## config.mk

```make
export PLATFORM = asap7
export DESIGN_NAME = ir_fetch
export DESIGN_NICKNAME = d
export VERILOG_FILES = /design/src/rtl/ir_fetch.sv
export SDC_FILE = /design/constraint.sdc
export NUM_CORES = 1
export LEC_CHECK = 0
export ABC_AREA = 1
export ABC_CLOCK_PERIOD_IN_PS = 310
export BUFFER_PORTS_ARGS = -buffer_cell BUFx4_ASAP7_75t_R
export CAP_MARGIN = 5
export CORE_MARGIN = 1.2
export CORE_UTILIZATION = 35
export CORNER = BC
export CTS_CLUSTER_SIZE = 24
export DETAILED_ROUTE_END_ITERATION = 8
export SKIP_LAST_GASP = 1
export SLEW_MARGIN = 25
export SYNTH_ARGS = -nofsm -noshare
export SYNTH_HDL_FRONTEND = slang
export SYNTH_SLANG_ARGS = --single-unit
```

## constraint.sdc

```tcl
# times in ps, capacitances in fF
create_clock -name clock -period 310 [get_ports clock]
set_clock_uncertainty 20 [all_clocks]
set_input_delay 31 -clock clock [delete_from_list [all_inputs] [get_ports clock]]
set_output_delay 31 -clock clock [all_outputs]
set_load 3 [all_outputs]
```

## src/rtl/ir_fetch.sv

```systemverilog
// Instruction fetch stage: owns the program counter, issues single-word reads to
// program memory and holds the fetched word in the instruction register.
module ir_fetch #(
  parameter int DATA_WIDTH   = 16,
  parameter int ADDR_WIDTH   = 16,
  parameter int OPCODE_WIDTH = 7,
  parameter logic [ADDR_WIDTH-1:0] RESET_PC = {ADDR_WIDTH{1'b0}}
) (
  input  logic                             clock,
  input  logic                             notReset,
  input  logic                             fetch,
  input  logic                             load_pc,
  input  logic [ADDR_WIDTH-1:0]            pc_in,
  output logic [ADDR_WIDTH-1:0]            mem_addr,
  output logic                             mem_read,
  input  logic                             mem_ready,
  input  logic [DATA_WIDTH-1:0]            mem_data,
  output logic [OPCODE_WIDTH-1:0]          opcode,
  output logic [DATA_WIDTH-OPCODE_WIDTH-1:0] operand,
  output logic                             valid,
  output logic [ADDR_WIDTH-1:0]            pc,
  output logic                             busy
);

  typedef enum logic [0:0] {ST_IDLE = 1'b0, ST_WAIT = 1'b1} state_t;

  state_t                  r_state;
  state_t                  w_state_nxt;
  logic [ADDR_WIDTH-1:0]   r_pc,        w_pc_nxt;
  logic [DATA_WIDTH-1:0]   r_ir,        w_ir_nxt;
  logic                    r_valid,     w_valid_nxt;
  logic                    r_mem_read,  w_mem_read_nxt;
  logic [ADDR_WIDTH-1:0]   r_mem_addr,  w_mem_addr_nxt;
  logic                    r_pend_fetch, w_pend_fetch_nxt;
  logic                    r_pend_load,  w_pend_load_nxt;
  logic [ADDR_WIDTH-1:0]   r_target,    w_target_nxt;
  logic                    w_start;
  logic                    w_done;

  // A load in IDLE takes priority; any fetch seen with it is deferred one edge.
  assign w_start = (r_state == ST_IDLE) && !load_pc && (fetch || r_pend_fetch);
  assign w_done  = (r_state == ST_WAIT) && mem_ready;

  // State register
  always_ff @(posedge clock or negedge notReset) begin
    if (!notReset) begin
      r_state <= ST_IDLE;
    end else begin
      r_state <= w_state_nxt;
    end
  end

  // Next-state logic
  always_comb begin
    w_state_nxt = r_state;
    case (r_state)
      ST_IDLE: begin
        if (w_start) begin
          w_state_nxt = ST_WAIT;
        end else begin
          w_state_nxt = ST_IDLE;
        end
      end
      ST_WAIT: begin
        if (mem_ready) begin
          w_state_nxt = ST_IDLE;
        end else begin
          w_state_nxt = ST_WAIT;
        end
      end
      default: w_state_nxt = ST_IDLE;
    endcase
  end

  // Next values for the registered datapath and outputs
  always_comb begin
    w_pc_nxt         = r_pc;
    w_ir_nxt         = r_ir;
    w_valid_nxt      = r_valid;
    w_mem_read_nxt   = r_mem_read;
    w_mem_addr_nxt   = r_mem_addr;
    w_pend_fetch_nxt = r_pend_fetch;
    w_pend_load_nxt  = r_pend_load;
    w_target_nxt     = r_target;
    case (r_state)
      ST_IDLE: begin
        if (load_pc) begin
          w_pc_nxt         = pc_in;
          w_pend_fetch_nxt = r_pend_fetch | fetch;
        end else if (w_start) begin
          w_mem_addr_nxt   = r_pc;
          w_mem_read_nxt   = 1'b1;
          w_valid_nxt      = 1'b0;
          w_pend_fetch_nxt = 1'b0;
        end else begin
          w_pend_fetch_nxt = r_pend_fetch;
        end
      end
      ST_WAIT: begin
        if (fetch) begin
          w_pend_fetch_nxt = 1'b1;
        end else begin
          w_pend_fetch_nxt = r_pend_fetch;
        end
        if (load_pc) begin
          w_target_nxt    = pc_in;
          w_pend_load_nxt = 1'b1;
        end else begin
          w_target_nxt    = r_target;
        end
        if (w_done) begin
          w_ir_nxt        = mem_data;
          w_valid_nxt     = 1'b1;
          w_mem_read_nxt  = 1'b0;
          w_pend_load_nxt = 1'b0;
          // A jump arriving on the completion edge itself wins over a saved one.
          if (load_pc) begin
            w_pc_nxt = pc_in;
          end else if (r_pend_load) begin
            w_pc_nxt = r_target;
          end else begin
            w_pc_nxt = r_pc + {{(ADDR_WIDTH-1){1'b0}}, 1'b1};
          end
        end else begin
          w_ir_nxt = r_ir;
        end
      end
      default: begin
        w_mem_read_nxt = 1'b0;
      end
    endcase
  end

  // Datapath and output registers
  always_ff @(posedge clock or negedge notReset) begin
    if (!notReset) begin
      r_pc         <= RESET_PC;
      r_ir         <= {DATA_WIDTH{1'b0}};
      r_valid      <= 1'b0;
      r_mem_read   <= 1'b0;
      r_mem_addr   <= {ADDR_WIDTH{1'b0}};
      r_pend_fetch <= 1'b0;
      r_pend_load  <= 1'b0;
      r_target     <= {ADDR_WIDTH{1'b0}};
    end else begin
      r_pc         <= w_pc_nxt;
      r_ir         <= w_ir_nxt;
      r_valid      <= w_valid_nxt;
      r_mem_read   <= w_mem_read_nxt;
      r_mem_addr   <= w_mem_addr_nxt;
      r_pend_fetch <= w_pend_fetch_nxt;
      r_pend_load  <= w_pend_load_nxt;
      r_target     <= w_target_nxt;
    end
  end

  assign mem_addr = r_mem_addr;
  assign mem_read = r_mem_read;
  assign opcode   = r_ir[DATA_WIDTH-1 -: OPCODE_WIDTH];
  assign operand  = r_ir[DATA_WIDTH-OPCODE_WIDTH-1:0];
  assign valid    = r_valid;
  assign pc       = r_pc;
  assign busy     = (r_state == ST_WAIT);

endmodule

```

## asap7_excerpts/config.mk

```make
# From asap7/config.mk (excerpt)
# A value set with ?= is a default, which the design's own settings replace.
export DONT_USE_CELLS          = *x1p*_ASAP7* *xp*_ASAP7*
export DONT_USE_CELLS          += SDF* ICG*
export PLACE_DENSITY ?= 0.60
export MIN_ROUTING_LAYER       ?= M2
export MIN_CLK_ROUTING_LAYER   ?= M4
export MAX_ROUTING_LAYER       ?= M7
```

## asap7_excerpts/tech.lef

```lef
# From asap7/lef/asap7_tech_1x_201209.lef (excerpt)
LAYER M2
  TYPE ROUTING ;
  DIRECTION HORIZONTAL ;
  WIDTH 0.018 ;
  PITCH 0.045 0.036 ;
END M2
LAYER M3
  TYPE ROUTING ;
  DIRECTION VERTICAL ;
  PITCH 0.036 ;
  WIDTH 0.018 ;
END M3
LAYER M4
  TYPE ROUTING ;
  DIRECTION HORIZONTAL ;
  PITCH 0.048 ;
  WIDTH 0.024 ;
END M4
LAYER M5
  TYPE ROUTING ;
  DIRECTION VERTICAL ;
  PITCH 0.048 ;
  WIDTH 0.024 ;
END M5
LAYER M6
  TYPE ROUTING ;
  DIRECTION HORIZONTAL ;
  PITCH 0.064 ;
  WIDTH 0.032 ;
END M6
LAYER M7
  TYPE ROUTING ;
  DIRECTION VERTICAL ;
  PITCH 0.064 ;
  WIDTH 0.032 ;
  TYPE ROUTING ;
  DIRECTION VERTICAL ;
END M7
# From asap7/lef/asap7sc7p5t_28_R_1x_220121a.lef (excerpt)
SITE asap7sc7p5t
  CLASS CORE ;
  SIZE 0.054 BY 0.270 ;
END asap7sc7p5t
```

## asap7_excerpts/setRC.tcl

```tcl
# From asap7/setRC.tcl (excerpt)
# kohm/um and fF/um, for estimates until the routed wires are extracted.
set_layer_rc -layer M2 -resistance 4.62311E-02 -capacitance 1.84542E-01
set_layer_rc -layer M3 -resistance 3.63251E-02 -capacitance 1.53955E-01
set_layer_rc -layer M4 -resistance 2.03083E-02 -capacitance 1.89434E-01
set_layer_rc -layer M5 -resistance 1.93005E-02 -capacitance 1.71593E-01
set_layer_rc -layer M6 -resistance 1.18619E-02 -capacitance 1.76146E-01
set_layer_rc -layer M7 -resistance 1.25311E-02 -capacitance 1.47030E-01
set_wire_rc -signal -resistance 3.23151E-02 -capacitance 1.73323E-01
set_wire_rc -clock -resistance 5.13971E-02 -capacitance 1.44549E-01
```

## asap7_excerpts/cells.lib

```liberty
/* Excerpt of the cell library that the flow read, with its values unchanged. It holds, for a
   selection of cell families, the type with the most instances after synthesis of the first run.
   Some cells of the worst setup path after synthesis of the first run are included. Delay tables
   are given for some arcs of that path, cut to the rows and columns near its slews and loads. Where
   several tables fit an arc's edges, the slowest sets its delay; tables that set no delay on this
   path are left out. The other tables are samples, cut to their first index points. Units and
   nominal conditions, the same in each file, are given once. Everything else is left out. */
/* asap7/lib/NLDM/asap7sc7p5t_AO_RVT_FF_nldm_211120.lib.gz */
library (asap7sc7p5t_AO_RVT_FF_nldm_211120) {
  delay_model : table_lookup;
  capacitive_load_unit (1,ff);
  leakage_power_unit : "1pW";
  time_unit : "1ps";
  voltage_unit : "1V";
  nom_temperature : 0;
  nom_voltage : 0.77;
  operating_conditions (PVT_0P77V_0C) {
    process : 1;
    temperature : 0;
    voltage : 0.77;
  }
  lu_table_template (delay_template_7x7_x1) {
    variable_1 : input_net_transition;
    variable_2 : total_output_net_capacitance;
  }
  cell (AO21x1_ASAP7_75t_R) {
    area : 0.08748;
    leakage_power () {
      value : 82.0151;
    }
    pin (Y) {
      direction : output;
      function : "(A1 * A2) + (B)";
      timing () {
        related_pin : "B";
        timing_sense : positive_unate;
        timing_type : combinational;
        when : "(!A1 * A2)";
        cell_rise (delay_template_7x7_x1) {
          index_1 ("10, 20, 40");
          index_2 ("0.72, 1.44");
          values ( \
            "11.8318, 13.9384", \
            "13.9533, 16.1035", \
            "16.7949, 18.9545" \
          );
        }
      }
    }
    pin (A1) {
      direction : input;
      capacitance : 0.620008;
    }
    pin (A2) {
      direction : input;
      capacitance : 0.634173;
    }
    pin (B) {
      direction : input;
      capacitance : 0.634463;
    }
  }
}
/* asap7/lib/NLDM/asap7sc7p5t_INVBUF_RVT_FF_nldm_220122.lib.gz */
library (asap7sc7p5t_INVBUF_RVT_FF_nldm_211120) {
  lu_table_template (delay_template_7x7_x1) {
    variable_1 : input_net_transition;
    variable_2 : total_output_net_capacitance;
  }
  cell (BUFx12f_ASAP7_75t_R) {
    area : 0.26244;
    pin (Y) {
      direction : output;
      function : "A";
      timing () {
        related_pin : "A";
        timing_sense : positive_unate;
        timing_type : combinational;
        cell_fall (delay_template_7x7_x1) {
          index_1 ("10, 20");
          index_2 ("5.76, 11.52");
          values ( \
            "13.8548, 15.603", \
            "16.8647, 18.6264" \
          );
        }
      }
    }
    pin (A) {
      direction : input;
      capacitance : 2.60175;
    }
  }
}
/* asap7/lib/NLDM/asap7sc7p5t_OA_RVT_FF_nldm_211120.lib.gz */
library (asap7sc7p5t_OA_RVT_FF_nldm_211120) {
  lu_table_template (delay_template_7x7_x1) {
    variable_1 : input_net_transition;
    variable_2 : total_output_net_capacitance;
  }
  cell (OA21x2_ASAP7_75t_R) {
    area : 0.10206;
    pin (Y) {
      direction : output;
      function : "(A1 * B) + (A2 * B)";
      timing () {
        related_pin : "B";
        timing_sense : positive_unate;
        timing_type : combinational;
        when : "(A1 * !A2)";
        cell_rise (delay_template_7x7_x1) {
          index_1 ("10, 20");
          index_2 ("1.44, 2.88");
          values ( \
            "17.1387, 19.688", \
            "18.9316, 21.4773" \
          );
        }
      }
    }
    pin (A1) {
      direction : input;
      capacitance : 0.618357;
    }
    pin (A2) {
      direction : input;
      capacitance : 0.64849;
    }
    pin (B) {
      direction : input;
      capacitance : 0.636321;
    }
  }
}
/* asap7/lib/NLDM/asap7sc7p5t_SIMPLE_RVT_FF_nldm_211120.lib.gz */
library (asap7sc7p5t_SIMPLE_RVT_FF_nldm_250407) {
  lu_table_template (delay_template_7x7) {
    variable_1 : input_net_transition;
    variable_2 : total_output_net_capacitance;
  }
  power_lut_template (power_template_7x7) {
    variable_1 : input_transition_time;
    variable_2 : total_output_net_capacitance;
  }
  cell (NOR2x1_ASAP7_75t_R) {
    area : 0.08748;
    cell_leakage_power : 45.8729;
    leakage_power () {
      value : 45.8729;
    }
    pin (Y) {
      direction : output;
      function : "(!A * !B)";
      internal_power () {
        related_pin : "B";
        rise_power (power_template_7x7) {
          index_1 ("5, 10");
          index_2 ("0.72, 1.44");
          values ( \
            "0.582777, 0.596245", \
            "0.567803, 0.578972" \
          );
        }
      }
    }
    pin (A) {
      direction : input;
      capacitance : 1.08944;
    }
    pin (B) {
      direction : input;
      capacitance : 1.10419;
    }
  }
  cell (NOR2x2_ASAP7_75t_R) {
    area : 0.1458;
    pin (Y) {
      direction : output;
      function : "(!A * !B)";
      timing () {
        related_pin : "A";
        timing_sense : negative_unate;
        timing_type : combinational;
        cell_rise (delay_template_7x7) {
          index_1 ("5, 10");
          index_2 ("2.88, 5.76, 11.52");
          values ( \
            "8.7579, 12.5229, 19.9704", \
            "10.0268, 13.8147, 21.2859" \
          );
        }
      }
    }
    pin (A) {
      direction : input;
      capacitance : 2.10831;
    }
    pin (B) {
      direction : input;
      capacitance : 2.22658;
    }
  }
}
/* asap7/lib/NLDM/asap7sc7p5t_SEQ_RVT_FF_nldm_220123.lib */
library (asap7sc7p5t_SEQ_RVT_FF_nldm_220123) {
  lu_table_template (delay_template_7x7) {
    variable_1 : input_net_transition;
    variable_2 : total_output_net_capacitance;
  }
  power_lut_template (passive_power_template_7x1) {
    variable_1 : input_transition_time;
  }
  cell (DFFASRHQNx1_ASAP7_75t_R) {
    area : 0.37908;
    leakage_power () {
      value : 190.671;
    }
    pin (QN) {
      direction : output;
      function : "IQN";
      timing () {
        related_pin : "CLK";
        timing_sense : non_unate;
        timing_type : rising_edge;
        cell_fall (delay_template_7x7) {
          index_1 ("5, 10");
          index_2 ("0.72, 1.44");
          values ( \
            "36.5224, 40.4407", \
            "38.0546, 41.9779" \
          );
        }
      }
    }
    pin (CLK) {
      direction : input;
      capacitance : 0.503152;
      internal_power () {
        when : "(!D * !RESETN * !SETN * !QN)";
        rise_power (passive_power_template_7x1) {
          index_1 ("5, 10");
          values ( \
            "0.3345, 0.32966" \
          );
        }
      }
    }
    pin (D) {
      direction : input;
      capacitance : 0.623429;
    }
    pin (RESETN) {
      direction : input;
      capacitance : 0.802909;
    }
    pin (SETN) {
      direction : input;
      capacitance : 1.16446;
    }
    ff (IQN,IQNN) {
      clear : "!SETN";
      clocked_on : "CLK";
      next_state : "!D";
      preset : "!RESETN";
    }
  }
}
```

======== Yosys cells after proc, flatten, opt, wreduce, memory -nomap -nowiden ========
Index checks and enable logic that the tools add are counted.
operators by class
  add/sub/neg operators ................... 1
  equality and inequality tests ........... 6
  multiplexer cells ....................... 21
  bitwise operators ....................... 3
  reduce and logical (&&, ||, !) cells .... 13
operator list
  kind                                                   number
  2-to-1 mux 16 bit                                      4
  one-hot mux 16 bit (2 select lines)                    1
  adder 16 x 1 -> 16 bit, second input constant          1
  2-to-1 mux 1 bit                                       12
  AND reduction 2 bit                                    5
  inequality test 2 bit, second input constant           4
  one-hot mux 1 bit (2 select lines)                     4
  AND reduction 3 bit                                    2
  logical AND 1 bit                                      3
  inequality test 3 bit, second input constant           1
  inequality test 2 x 1 -> 1 bit, second input constant  1
  inverter 1 bit                                         2
  nonzero test 2 bit                                     1
  zero test 1 bit                                        1
  logical OR 1 bit                                       1
  OR 1 bit                                               1
storage, ports and cells
  register bits after elaboration ......... 69
  input bits .............................. 37
  output and inout port bits .............. 51

======== Depth between registers and ports, before layout ========
Gate-level depths: netlist of the first run.
  word-level depth ........................ 6
  gate-level depth with buffers ........... 9

======== Worst setup path before layout of the first run ========
Ideal clock, no wire load.
  kind .................................... reg-to-reg
  start ................................... reg r_state, in the netlist busy
  end ..................................... reg r_pc[5], in the netlist pc[5]
  library setup time ...................... 14.7 ps
  arrival ................................. 153.9 ps
  setup slack ............................. 121.5 ps
  cell stages (with the launch flop) ...... 9
  buffers on the path ..................... 3
  period minus slack after synthesis ...... 188.5 ps
  cells stage by stage .................... DFFASRHQNx1 BUFx6f NOR2x2 AO21x1 BUFx6f INVx5 BUFx12f NAND2x1 OA21x2
on the way
  cells in the longest elaborated chain, start to end .. 3
  elaborated cells between the ends (all ways) .. 6
ends and longest elaborated chain
  what                                                                                      line  text
  from (decl)                                                                               27    state_t r_state;
  from (signal assigned)                                                                    49    r_state <= w_state_nxt;
  logical AND 1 bit or inverter 1 bit (tied branches)                                       -
  inequality test 2 x 1 -> 1 bit (no source line) or inequality test 2 bit (tied branches)  -
  AND reduction 2 bit (no source line)                                                      -
  to (signal assigned)                                                                      146   r_pc <= w_pc_nxt;
  to (decl)                                                                                 29    logic [ADDR_WIDTH-1:0] r_pc, w_pc_nxt;
Parallel ways exist; a longest one is shown, timed or not.
A chain may end at the register's enable or synchronous reset.

======== Worst setup path in the final report of the first run ========
Ends and elaborated chain as after synthesis.

======== Use of the excerpt's cells after synthesis of the first run ========
instances and area
  cell                           number  area of all instances (µm²)
  NOR2x1                         73      6.386
  DFFASRHQNx1                    69      26.157
  AO21x1                         69      6.036
  OA21x2                         8       0.816
  BUFx12f                        2       0.525
  NOR2x2                         2       0.292
  types not in the excerpt (19)  179     15.571
  total                          402     55.783

======== Worst setup path after synthesis of the first run, arc by arc ========
Ideal clock, no wire load.
launch
  kind .................................... reg-to-reg
  clock arrival at the launching flip-flop .. 0.0 ps
arcs
  cell         timing arc  edges         input slew (ps)  fanout  load (fF)  cell delay (ps)  output arrival (ps)
  DFFASRHQNx1  CLK -> QN   rise -> fall  0.0              1       1.33       38.3             38.3
  BUFx6f       A -> Y      fall -> fall  18.3             6       6.63       18.0             56.3
  NOR2x2       A -> Y      fall -> rise  9.3              8       6.35       14.4             70.7
  AO21x1       B -> Y      rise -> rise  23.2             1       1.33       16.2             86.9
  BUFx6f       A -> Y      rise -> rise  11.4             9       11.59      17.7             104.7
  INVx5        A -> Y      rise -> fall  15.0             6       7.73       9.2              113.9
  BUFx12f      A -> Y      fall -> fall  11.5             10      11.14      15.9             129.8
  NAND2x1      B -> Y      fall -> rise  9.2              1       0.64       7.3              137.1
  OA21x2       B -> Y      rise -> rise  15.9             1       0.62       16.8             153.9
end of the path
  arrival ................................. 153.9 ps
  required time ........................... 275.3 ps
  setup slack ............................. 121.5 ps

==> metrics.cfg, run 1 <==
[route]
drcViolationCount=0
wl_um=1191
dr.first_iter.drc_count=92
vias=4123
ant_nets=0
routedWlPerCell_um=1.668
routed_via_density=5.775
drt_pass1_iterations=3

[sta]
setup_viol_count_final=0
finalSetupTns_ps=0
min_period_over_period_pct=75.68
fin_ws_ps=75.39
hold_violations=0
fmax_ghz=4.262
post-route-min-period_ps=234.6
rsz0062_at_grt=false
slew_headroom_pct=55.22
tightest_slew_ps=143.3
slew_violations=0

[clocking]
clock_path_buffers=2
numCtsBuffers=9
cts_root_buf=BUFx4
clkTransAtPathRegs_ps=18
clk_latency_ps=48
cts_setup_buffers=0
htreeDepth=3
cts_tree=built
cts_sinks=69

[pwr]
vdd_drop_max_uv=3729
p_leak_uw=0.03419
powerDensity_nw_per_um2=21410

[floorplan]
ioPinCount=88
start_util_pct=35.70
die-area_um2=225.7
std_cell_rows=46
die_x_um=15.02
die_height_um=15.02
fp.coreArea_um2=156.3

[global_routing]
grt_first_pass_wirelength_um=1951
grtUsageTotal_pct=6.702
grt_max_degree=70
grt_pass1_vias=4058
grt.overflow.total=0

[setup_path]
required_ps=324
cp_max_fo=24
end_kind=flip-flop
crit_type=reg -> reg
start_kind=flip-flop
cp.arrival_ps=248

[final_layout]
layout_common_cells=96 x BUFx4, 73 x NOR2x1, 73 x BUFx2
fillCellCount=830
mostFrequentLayoutCell=BUFx4
drive_gt1_share_pct=33.44
fin_nets=654
syn_to_final_growth_pct=34.37
diodes=0

[logic_synthesis]
synthCells=402
async_flop_share_pct=100.0
synth_area_um2=55.78
yosys_warnings=1
avgSynthCellArea_um2=0.1388
synthXorXnorAreaFrac_pct=2.300
synth-seq-area-share_pct=46.89
synth_compound_area_share_pct=22.79
synthSimpleGateAreaFrac_pct=17.67
synth_comb_area_leader=compound AO/OA/AOI/OAI gates
ys_seq_elements=69
synth_cell_types=25
synth_adder_area_share_pct=0
synthFlopType=DFFASRHQNx1

[place]
port_buffers=87
gp_congestion=0.5616
dp_hpwl_um=877.1
place_ws_ps=72.89

[run_status]
status=finished clean

[flow_run]
max_cap_violations=0

[hold_path]
hold_path.class=in -> reg

worst paths after layout:
| kind | depth (start not counted) | slack (ps) | endpoint | startpoint |
|---|---|---|---|---|
| setup / recovery | 5 | 75 | pc[5] | busy |
| hold / removal | 4 | 4 | r_ir[0] | mem_data[0] |
| setup reg to reg | 5 | 75 | pc[5] | busy |
| hold reg to reg | 2 | 27 | valid | valid |
| max in group asynchronous | 4 | 213 | mem_addr[1] | notReset |
| min in group asynchronous | 3 | 6 | mem_addr[3] | notReset |
layer usage:
metal | GRT usage (%) | vias up | wire, um
M1 | - | 1616 | -
M2 | 15.08 | 2248 | 484
M3 | 12.91 | 187 | 565
M4 | 1.768 | 72 | 77
M5 | 3.144 | 0 | 63
M6 | 0 | 0 | 0
M7 | 0 | - | 0
metrics by stage:
stage	total power, uW	instances	hold WS (ps)	instance area, um2	utilization [%]
finish	1605	714	3.782	74.96	47.97
global route	1667	714	0.6874	74.96	47.97
CTS	1619	713	0.3259	74.88	47.92
detailed placement	1335	626	27.36	67.80	43.39
global placement	1330	626	27.20	67.80	43.39
floorplan	1133	470	-5.904	58.76	-
where the power goes:
group	internal [uW]	leakage, uW	total (uW)	switching [uW]
Combinational	370	0.0247	752	382
Sequential	476	0.00800	588	112
Clock	142	0.00153	264	123
Total	988	0.0342	1600	617
synth_stat cells (all sizes together) (3+ instances only):
cell	count	area, um2
AO21	69	6.036
INV	62	2.799
AOI22	4	0.5832
XOR2	7	1.123
AND3	3	0.2624
OAI21	13	1.516
OA21	8	0.8165
NAND2	23	2.070
NOR2	75	6.678
BUF	27	2.931
AND2	6	0.5249
AOI21	31	3.616
DFFASRHQN	69	26.16
worst max-delay path, stage by stage, from the launching register on:
cell	delay, ps
DFFASRHQNx1	63
NOR2x2	15
AO21x1	47
INVx5	37
AO21x1	18
OA21x2	15
what timing repair did:
item,CTS,global route
hold endpoints to repair,119,3
hold buffers,71,1
setup endpoints to repair,0,0
gates resized for setup,0,0
flip-flops by register name (all words and copies together) (netlist names):
name,count
mem_addr,16
pc,16
r_ir,16
r_target,16
busy,1
mem_read,1
r_pend_fetch,1
r_pend_load,1
valid,1
area by class of cell:
type	count	area, um2	share of cell area, %
tie	69	3.018	4.026
clock buffer	14	1.750	2.334
multi-input combinational	243	23.85	31.82
sequential	69	26.16	34.90
timing repair buffer	163	14.54	19.39
inverter	62	2.799	3.735
clock inverter	2	0.1604	0.2140
tap	92	2.683	3.579
kinds of logic after synthesis:
| logic type | after synthesis |
|---|---|
| buffers and inverters | 89 |
| AO/OA/AOI/OAI | 126 |
| AND/OR/NAND/NOR | 109 |
| flip-flops | 69 |
| other | 1 |
| XOR/XNOR | 8 |
Note: power is estimated with default switching activity, not from simulation.
==> inputs of run 2 (changes only) <==
ABC_AREA = 0   (was 1)
ABC_CLOCK_PERIOD_IN_PS = 202   (was 310)
clock period = 202 ps   (was 310 ps; I/O delays follow)
==> metrics.cfg, run 2 <==
[sta]
fin_ws_ps=-22.92  ; was 75.39 ps
setup_viol_count_final=9  ; was 0
min_period_over_period_pct=111.3  ; was 75.68%
slew_violations=0  ; unchanged
rsz0062_at_grt=true  ; was false
tightest_slew_ps=80.05  ; was 143.3 ps
fmax_ghz=4.446  ; was 4.262 GHz
post-route-min-period_ps=224.9  ; was 234.6 ps
hold_violations=0  ; unchanged
slew_headroom_pct=74.98  ; was 55.22%

[setup_path]
required_ps=215  ; was 324 ps
end_kind=flip-flop  ; unchanged
reg2reg_slack_ps=-23  ; was 75 ps
cp_max_fo=7  ; was 24
crit_type=reg -> reg  ; unchanged
start_kind=flip-flop  ; unchanged
reg2reg_depth=6  ; was 5
cp.arrival_ps=238  ; was 248 ps

[logic_synthesis]
yosys_warnings=1  ; unchanged
synth-seq-area-share_pct=49.25  ; was 46.89%
synth_area_um2=53.12  ; was 55.78 um2
synthMostInstantiatedCell=DFFASRHQNx1  ; was NOR2x1
avgSynthCellArea_um2=0.1413  ; was 0.1388 um2
async_flop_share_pct=100.0  ; unchanged
synthFlopType=DFFASRHQNx1  ; unchanged
synthCells=376  ; was 402
synth_common_cells=69 x DFFASRHQNx1, 60 x INVx1, 49 x AO21x1  ; was 73 x NOR2x1, 69 x AO21x1, 69 x DFFASRHQNx1
ys_seq_elements=69  ; unchanged
synth_cell_types=35  ; was 25
synth.top_cells.by_area=DFFASRHQNx1 49%, AO21x1 8.1%, NOR2x1 6.8%  ; was DFFASRHQNx1 47%, NOR2x1 11%, AO21x1 11%
synth_top_area_share_pct=49.25  ; was 46.89%
synth_top_cell_by_area=DFFASRHQNx1  ; unchanged

[final_layout]
drive_gt1_share_pct=45.74  ; was 33.44%
syn_to_final_growth_pct=49.22  ; was 34.37%
fillCellCount=843  ; was 830
layout_common_cells=109 x BUFx2, 95 x BUFx4, 69 x DFFASRHQNx1, 69 x TIEHIx1, 57 x INVx1  ; was 96 x BUFx4, 73 x NOR2x1, 73 x BUFx2
finalInstanceArea_um2=79.26  ; was 74.96 um2
fin_nets=701  ; was 654
mostFrequentLayoutCell=BUFx2  ; was BUFx4
diodes=0  ; unchanged

[clocking]
clk_latency_ps=48  ; about the same
cts_sinks=69  ; unchanged
clock_path_buffers=2  ; unchanged
numCtsBuffers=9  ; unchanged
clkTransAtPathRegs_ps=18  ; about the same
cts_root_buf=BUFx4  ; unchanged
cts_tree=built  ; unchanged
htreeDepth=3  ; unchanged

[pwr]
total_power_uw=2625  ; was 1605 uW
p_leak_uw=0.03980  ; was 0.03419 uW
powerDensity_nw_per_um2=33120  ; was 21410 nW/um2
vdd_drop_max_uv=7295  ; was 3729 uV

[place]
port_buffers=87  ; unchanged
dp_hpwl_um=861.2  ; was 877.1 um
place_ws_ps=-29.42  ; was 72.89 ps
gp_congestion=0.5705  ; was 0.5616
place_area_um2=68.37  ; was 67.80 um2

[route]
ant_nets=0  ; unchanged
dr.first_iter.drc_count=74  ; was 92
vias=4365  ; was 4123
drcViolationCount=0  ; unchanged
drt_pass1_iterations=4  ; was 3
wl_um=1220  ; was 1191 um
routed_via_density=5.751  ; was 5.775
routedWlPerCell_um=1.607  ; was 1.668 um

[flow_run]
max_cap_violations=0  ; unchanged

[floorplan]
die-area_um2=216.6  ; was 225.7 um2
die_x_um=14.72  ; was 15.02 um
std_cell_rows=45  ; was 46
ioPinCount=88  ; unchanged
start_util_pct=35.66  ; was 35.70%
fp.coreArea_um2=148.9  ; was 156.3 um2
die_height_um=14.72  ; was 15.02 um

[run_status]
violations=negative setup slack
status=complete, but fails checks  ; was finished clean

[hold_path]
hold_path.class=in -> async  ; was in -> reg

[global_routing]
grt_max_degree=70  ; unchanged
grt_pass1_vias=4186  ; was 4058
grt.overflow.total=0  ; unchanged
grtUsageTotal_pct=7.093  ; was 6.702%
grt_first_pass_wirelength_um=1958  ; was 1951 um

## run 2: changes by cell type in the layout (fill, tap and decap cells not counted), sizes merged, moves of 5 or more
cell	delta
BUF	+71
NOR2	-34
OR3	+8
OAI21	-5
AO221	+10
AOI21	-26
OR4	+9
OA211	+7
AO21	-20
OA21	+16
XOR2	-6
## run 2: final timing paths
kind                        startpoint          end
min in group clock         mem_data[5]      r_ir[5]
min                           notReset      r_ir[9]
max reg2reg                      pc[0]       pc[13]
max                              pc[0]       pc[13]
min reg2reg                   mem_read     mem_read
max in group asynchronous     notReset  r_target[6]
## run 2: logic make-up after synthesis
logic type             synth area share, %
XOR/XNOR                             1.812
AO/OA/AOI/OAI                        21.77
buffers and inverters                9.553
AND/OR/NAND/NOR                      17.54
flip-flops                           49.25
other                              0.08235
## run 2: timing repair
item / 4_1_cts / 5_1_grt
hold buffers: 106 / 3
pin swaps: 3 / 6
resized for setup: 2 / 2
setup endpoints to repair: 10 / 12
setup buffers: 1 / 3
endpoints found under the hold margin: 121 / 9
## run 2: layout make-up
cell class	instances	area, um2	share of cell area [%]
Multi-Input combinational cell	219	21.86	27.58
Inverter	60	2.668	3.366
Tap cell	90	2.624	3.311
Clock buffer	12	1.560	1.968
Sequential cell	69	26.16	33.00
Clock inverter	4	0.3353	0.4231
Tie cell	69	3.018	3.808
Timing Repair Buffer	236	21.04	26.55
## run 2: power by group
group | switching [uW] | leakage, uW | internal [uW]
Sequential | 125 | 0.00807 | 746
Clock | 195 | 0.00154 | 207
Combinational | 610 | 0.0302 | 742
## run 2: stage by stage
step                      TNS, ps  hold WS, ps  instances  utilization (%)
after floorplan            -157.6       -16.70        444                -
after global placement     -117.4        18.21        628            45.90
after detailed placement   -139.9        18.51        628            45.90
after CTS                  -118.0       0.7657        751            52.44
after global routing       -185.8        1.722        759            53.22
final                      -128.9        4.312        759            53.22
## run 2: critical path, cell delays in order (launching register included)
cell and delay [ps]:
DFFASRHQNx1 44, OR4x2 42, OR4x1 40, BUFx3 19, XNOR2x2 18, AO21x1 16, AOI22x1 11
## run 2: per-layer routing
metal | routed length (um) | share of wire (%) | GRT usage, %
M4 | 82 | 6.7 | 1.421
M5 | 79 | 6.5 | 3.604
M2 | 469 | 38 | 15.68
M3 | 590 | 48 | 14.05
M6 | 0 | 0 | 0
M7 | 0 | 0 | 0
==> inputs of run 3 (changes only) <==
ABC_CLOCK_PERIOD_IN_PS = 230   (was 202)
clock period = 230 ps   (was 202 ps; I/O delays follow)
==> metrics.cfg, run 3 (synthesized netlist as in run 2, its figures left out) <==
[sta]
slew_headroom_pct=75.13  ; was 74.98%
fmax_ghz=4.443  ; was 4.446 GHz
setup_viol_count_final=0  ; was 9
hold_violations=0  ; unchanged
tightest_slew_ps=79.58  ; was 80.05 ps
post-route-min-period_ps=225.1  ; was 224.9 ps
slew_violations=0  ; unchanged
rsz0062_at_grt=false  ; was true
min_period_over_period_pct=97.85  ; was 111.3%

[setup_path]
end_kind=flip-flop  ; unchanged
startpoint=pc[3]  ; was pc[0]
crit_type=reg -> reg  ; unchanged
reg2reg_from=pc[3]  ; was pc[0]
reg2reg_slack_ps=5  ; was -23 ps
cp.arrival_ps=249  ; was 238 ps
cp_max_fo=6  ; was 7
required_ps=254  ; was 215 ps
start_kind=flip-flop  ; unchanged

[floorplan]
std_cell_rows=45  ; unchanged
fp.coreArea_um2=148.9  ; unchanged
start_util_pct=35.66  ; unchanged
die-area_um2=216.6  ; unchanged
die_height_um=14.72  ; unchanged
ioPinCount=88  ; unchanged
die_x_um=14.72  ; unchanged

[place]
gp_congestion=0.5700  ; was 0.5705
place_area_um2=67.42  ; was 68.37 um2
port_buffers=87  ; unchanged
dp_hpwl_um=871.5  ; was 861.2 um

[pwr]
p_leak_uw=0.03814  ; was 0.03980 uW
vdd_drop_max_uv=5305  ; was 7295 uV
powerDensity_nw_per_um2=28570  ; was 33120 nW/um2

[hold_path]
hold_path.class=in -> reg  ; was in -> async
hold_start=pc_in[6]

[clocking]
cts_root_buf=BUFx4  ; unchanged
htreeDepth=3  ; unchanged
numCtsBuffers=9  ; unchanged
cts_tree=built  ; unchanged
clkTransAtPathRegs_ps=19  ; was 18 ps
cts_sinks=69  ; unchanged
clock_path_buffers=2  ; unchanged
clk_latency_ps=48  ; about the same

[final_layout]
fin_nets=687  ; was 701
fillCellCount=834  ; was 843
syn_to_final_growth_pct=46.97  ; was 49.22%
drive_gt1_share_pct=44.27  ; was 45.74%
mostFrequentLayoutCell=BUFx2  ; unchanged
diodes=0  ; unchanged
finalInstanceArea_um2=78.06  ; was 79.26 um2
final_util_pct=52.41  ; was 53.22%
layout_common_cells=108 x BUFx2, 96 x BUFx4, 69 x DFFASRHQNx1, 69 x TIEHIx1, 60 x INVx1  ; was 109 x BUFx2, 95 x BUFx4, 69 x DFFASRHQNx1, 69 x TIEHIx1, 57 x INVx1

[route]
dr.first_iter.drc_count=100  ; was 74
drt_pass1_iterations=4  ; unchanged
wl_um=1228  ; was 1220 um
drcViolationCount=0  ; unchanged
ant_nets=0  ; unchanged
vias=4367  ; was 4365
routed_via_density=5.862  ; was 5.751
routedWlPerCell_um=1.648  ; was 1.607 um

[run_status]
status=finished clean  ; was complete, but fails checks

[global_routing]
grt.overflow.total=0  ; unchanged
grtUsageTotal_pct=7.121  ; was 7.093%
grt_pass1_vias=4174  ; was 4186
grt_max_degree=70  ; unchanged
grt_first_pass_wirelength_um=1965  ; was 1958 um

[flow_run]
max_cap_violations=0  ; unchanged

==> run 3: final timing paths <==
check	end	cells after the start
min reg2reg	mem_read	1
max	pc[14]	5
max in group asynchronous	r_target[15]	7
max reg2reg	pc[14]	5
min in group asynchronous	r_ir[12]	5
min	pc[6]	5
==> run 3: layer usage <==
metal / wire length, um / track usage, % / share of wire (%) / vias to the layer above
M7: 0 / 0 / 0 / -
M6: 0 / 0 / 0 / 0
M5: 87 / 3.739 / 7.1 / 0
M4: 80 / 1.698 / 6.5 / 85
M3: 599 / 14.15 / 49 / 237
M2: 460 / 15.35 / 37 / 2336
M1: - / - / - / 1709
==> run 3: power by group <==
part           switching, uW  internal [uW]
combinational            525            628
clock                    192            116
sequential               115            654
total                    832           1400
==> run 3: critical path, cell delays in order (launching register included) <==
cell	delay, ps
DFFASRHQNx1	45
OR4x2	41
OR4x2	39
OR4x1	28
AO221x1	20
OA211x2	26
==> run 3: repair_timing <==
action / CTS / global route
gates resized for setup: 0 / 2
hold buffers: 106 / 2
endpoints found under the hold margin: 121 / 18
setup buffers: 0 / 1
setup endpoints to repair: 0 / 3
==> run 3: final cells by class <==
type	instances	area [um2]	share of cell area, %
multi-input combinational	219	21.87	28.02
clock inverter	7	1.094	1.401
tap	90	2.624	3.362
inverter	60	2.624	3.362
tie	69	3.018	3.866
clock buffer	9	0.9185	1.177
timing repair buffer	222	19.76	25.31
sequential	69	26.16	33.51
==> run 3: per-stage QoR <==
stage	cells	hold slack, ps	power [uW]	setup slack [ps]	setup TNS [ps]
detailed placement	618	18.50	1830	5.198	0
floorplan	444	-13.90	1478	-2.336	-2.336
global route	745	1.351	2313	1.210	0
finish	745	2.532	2230	4.944	0
global placement	618	18.35	1822	9.584	0
CTS	740	0.4593	2236	1.623	0
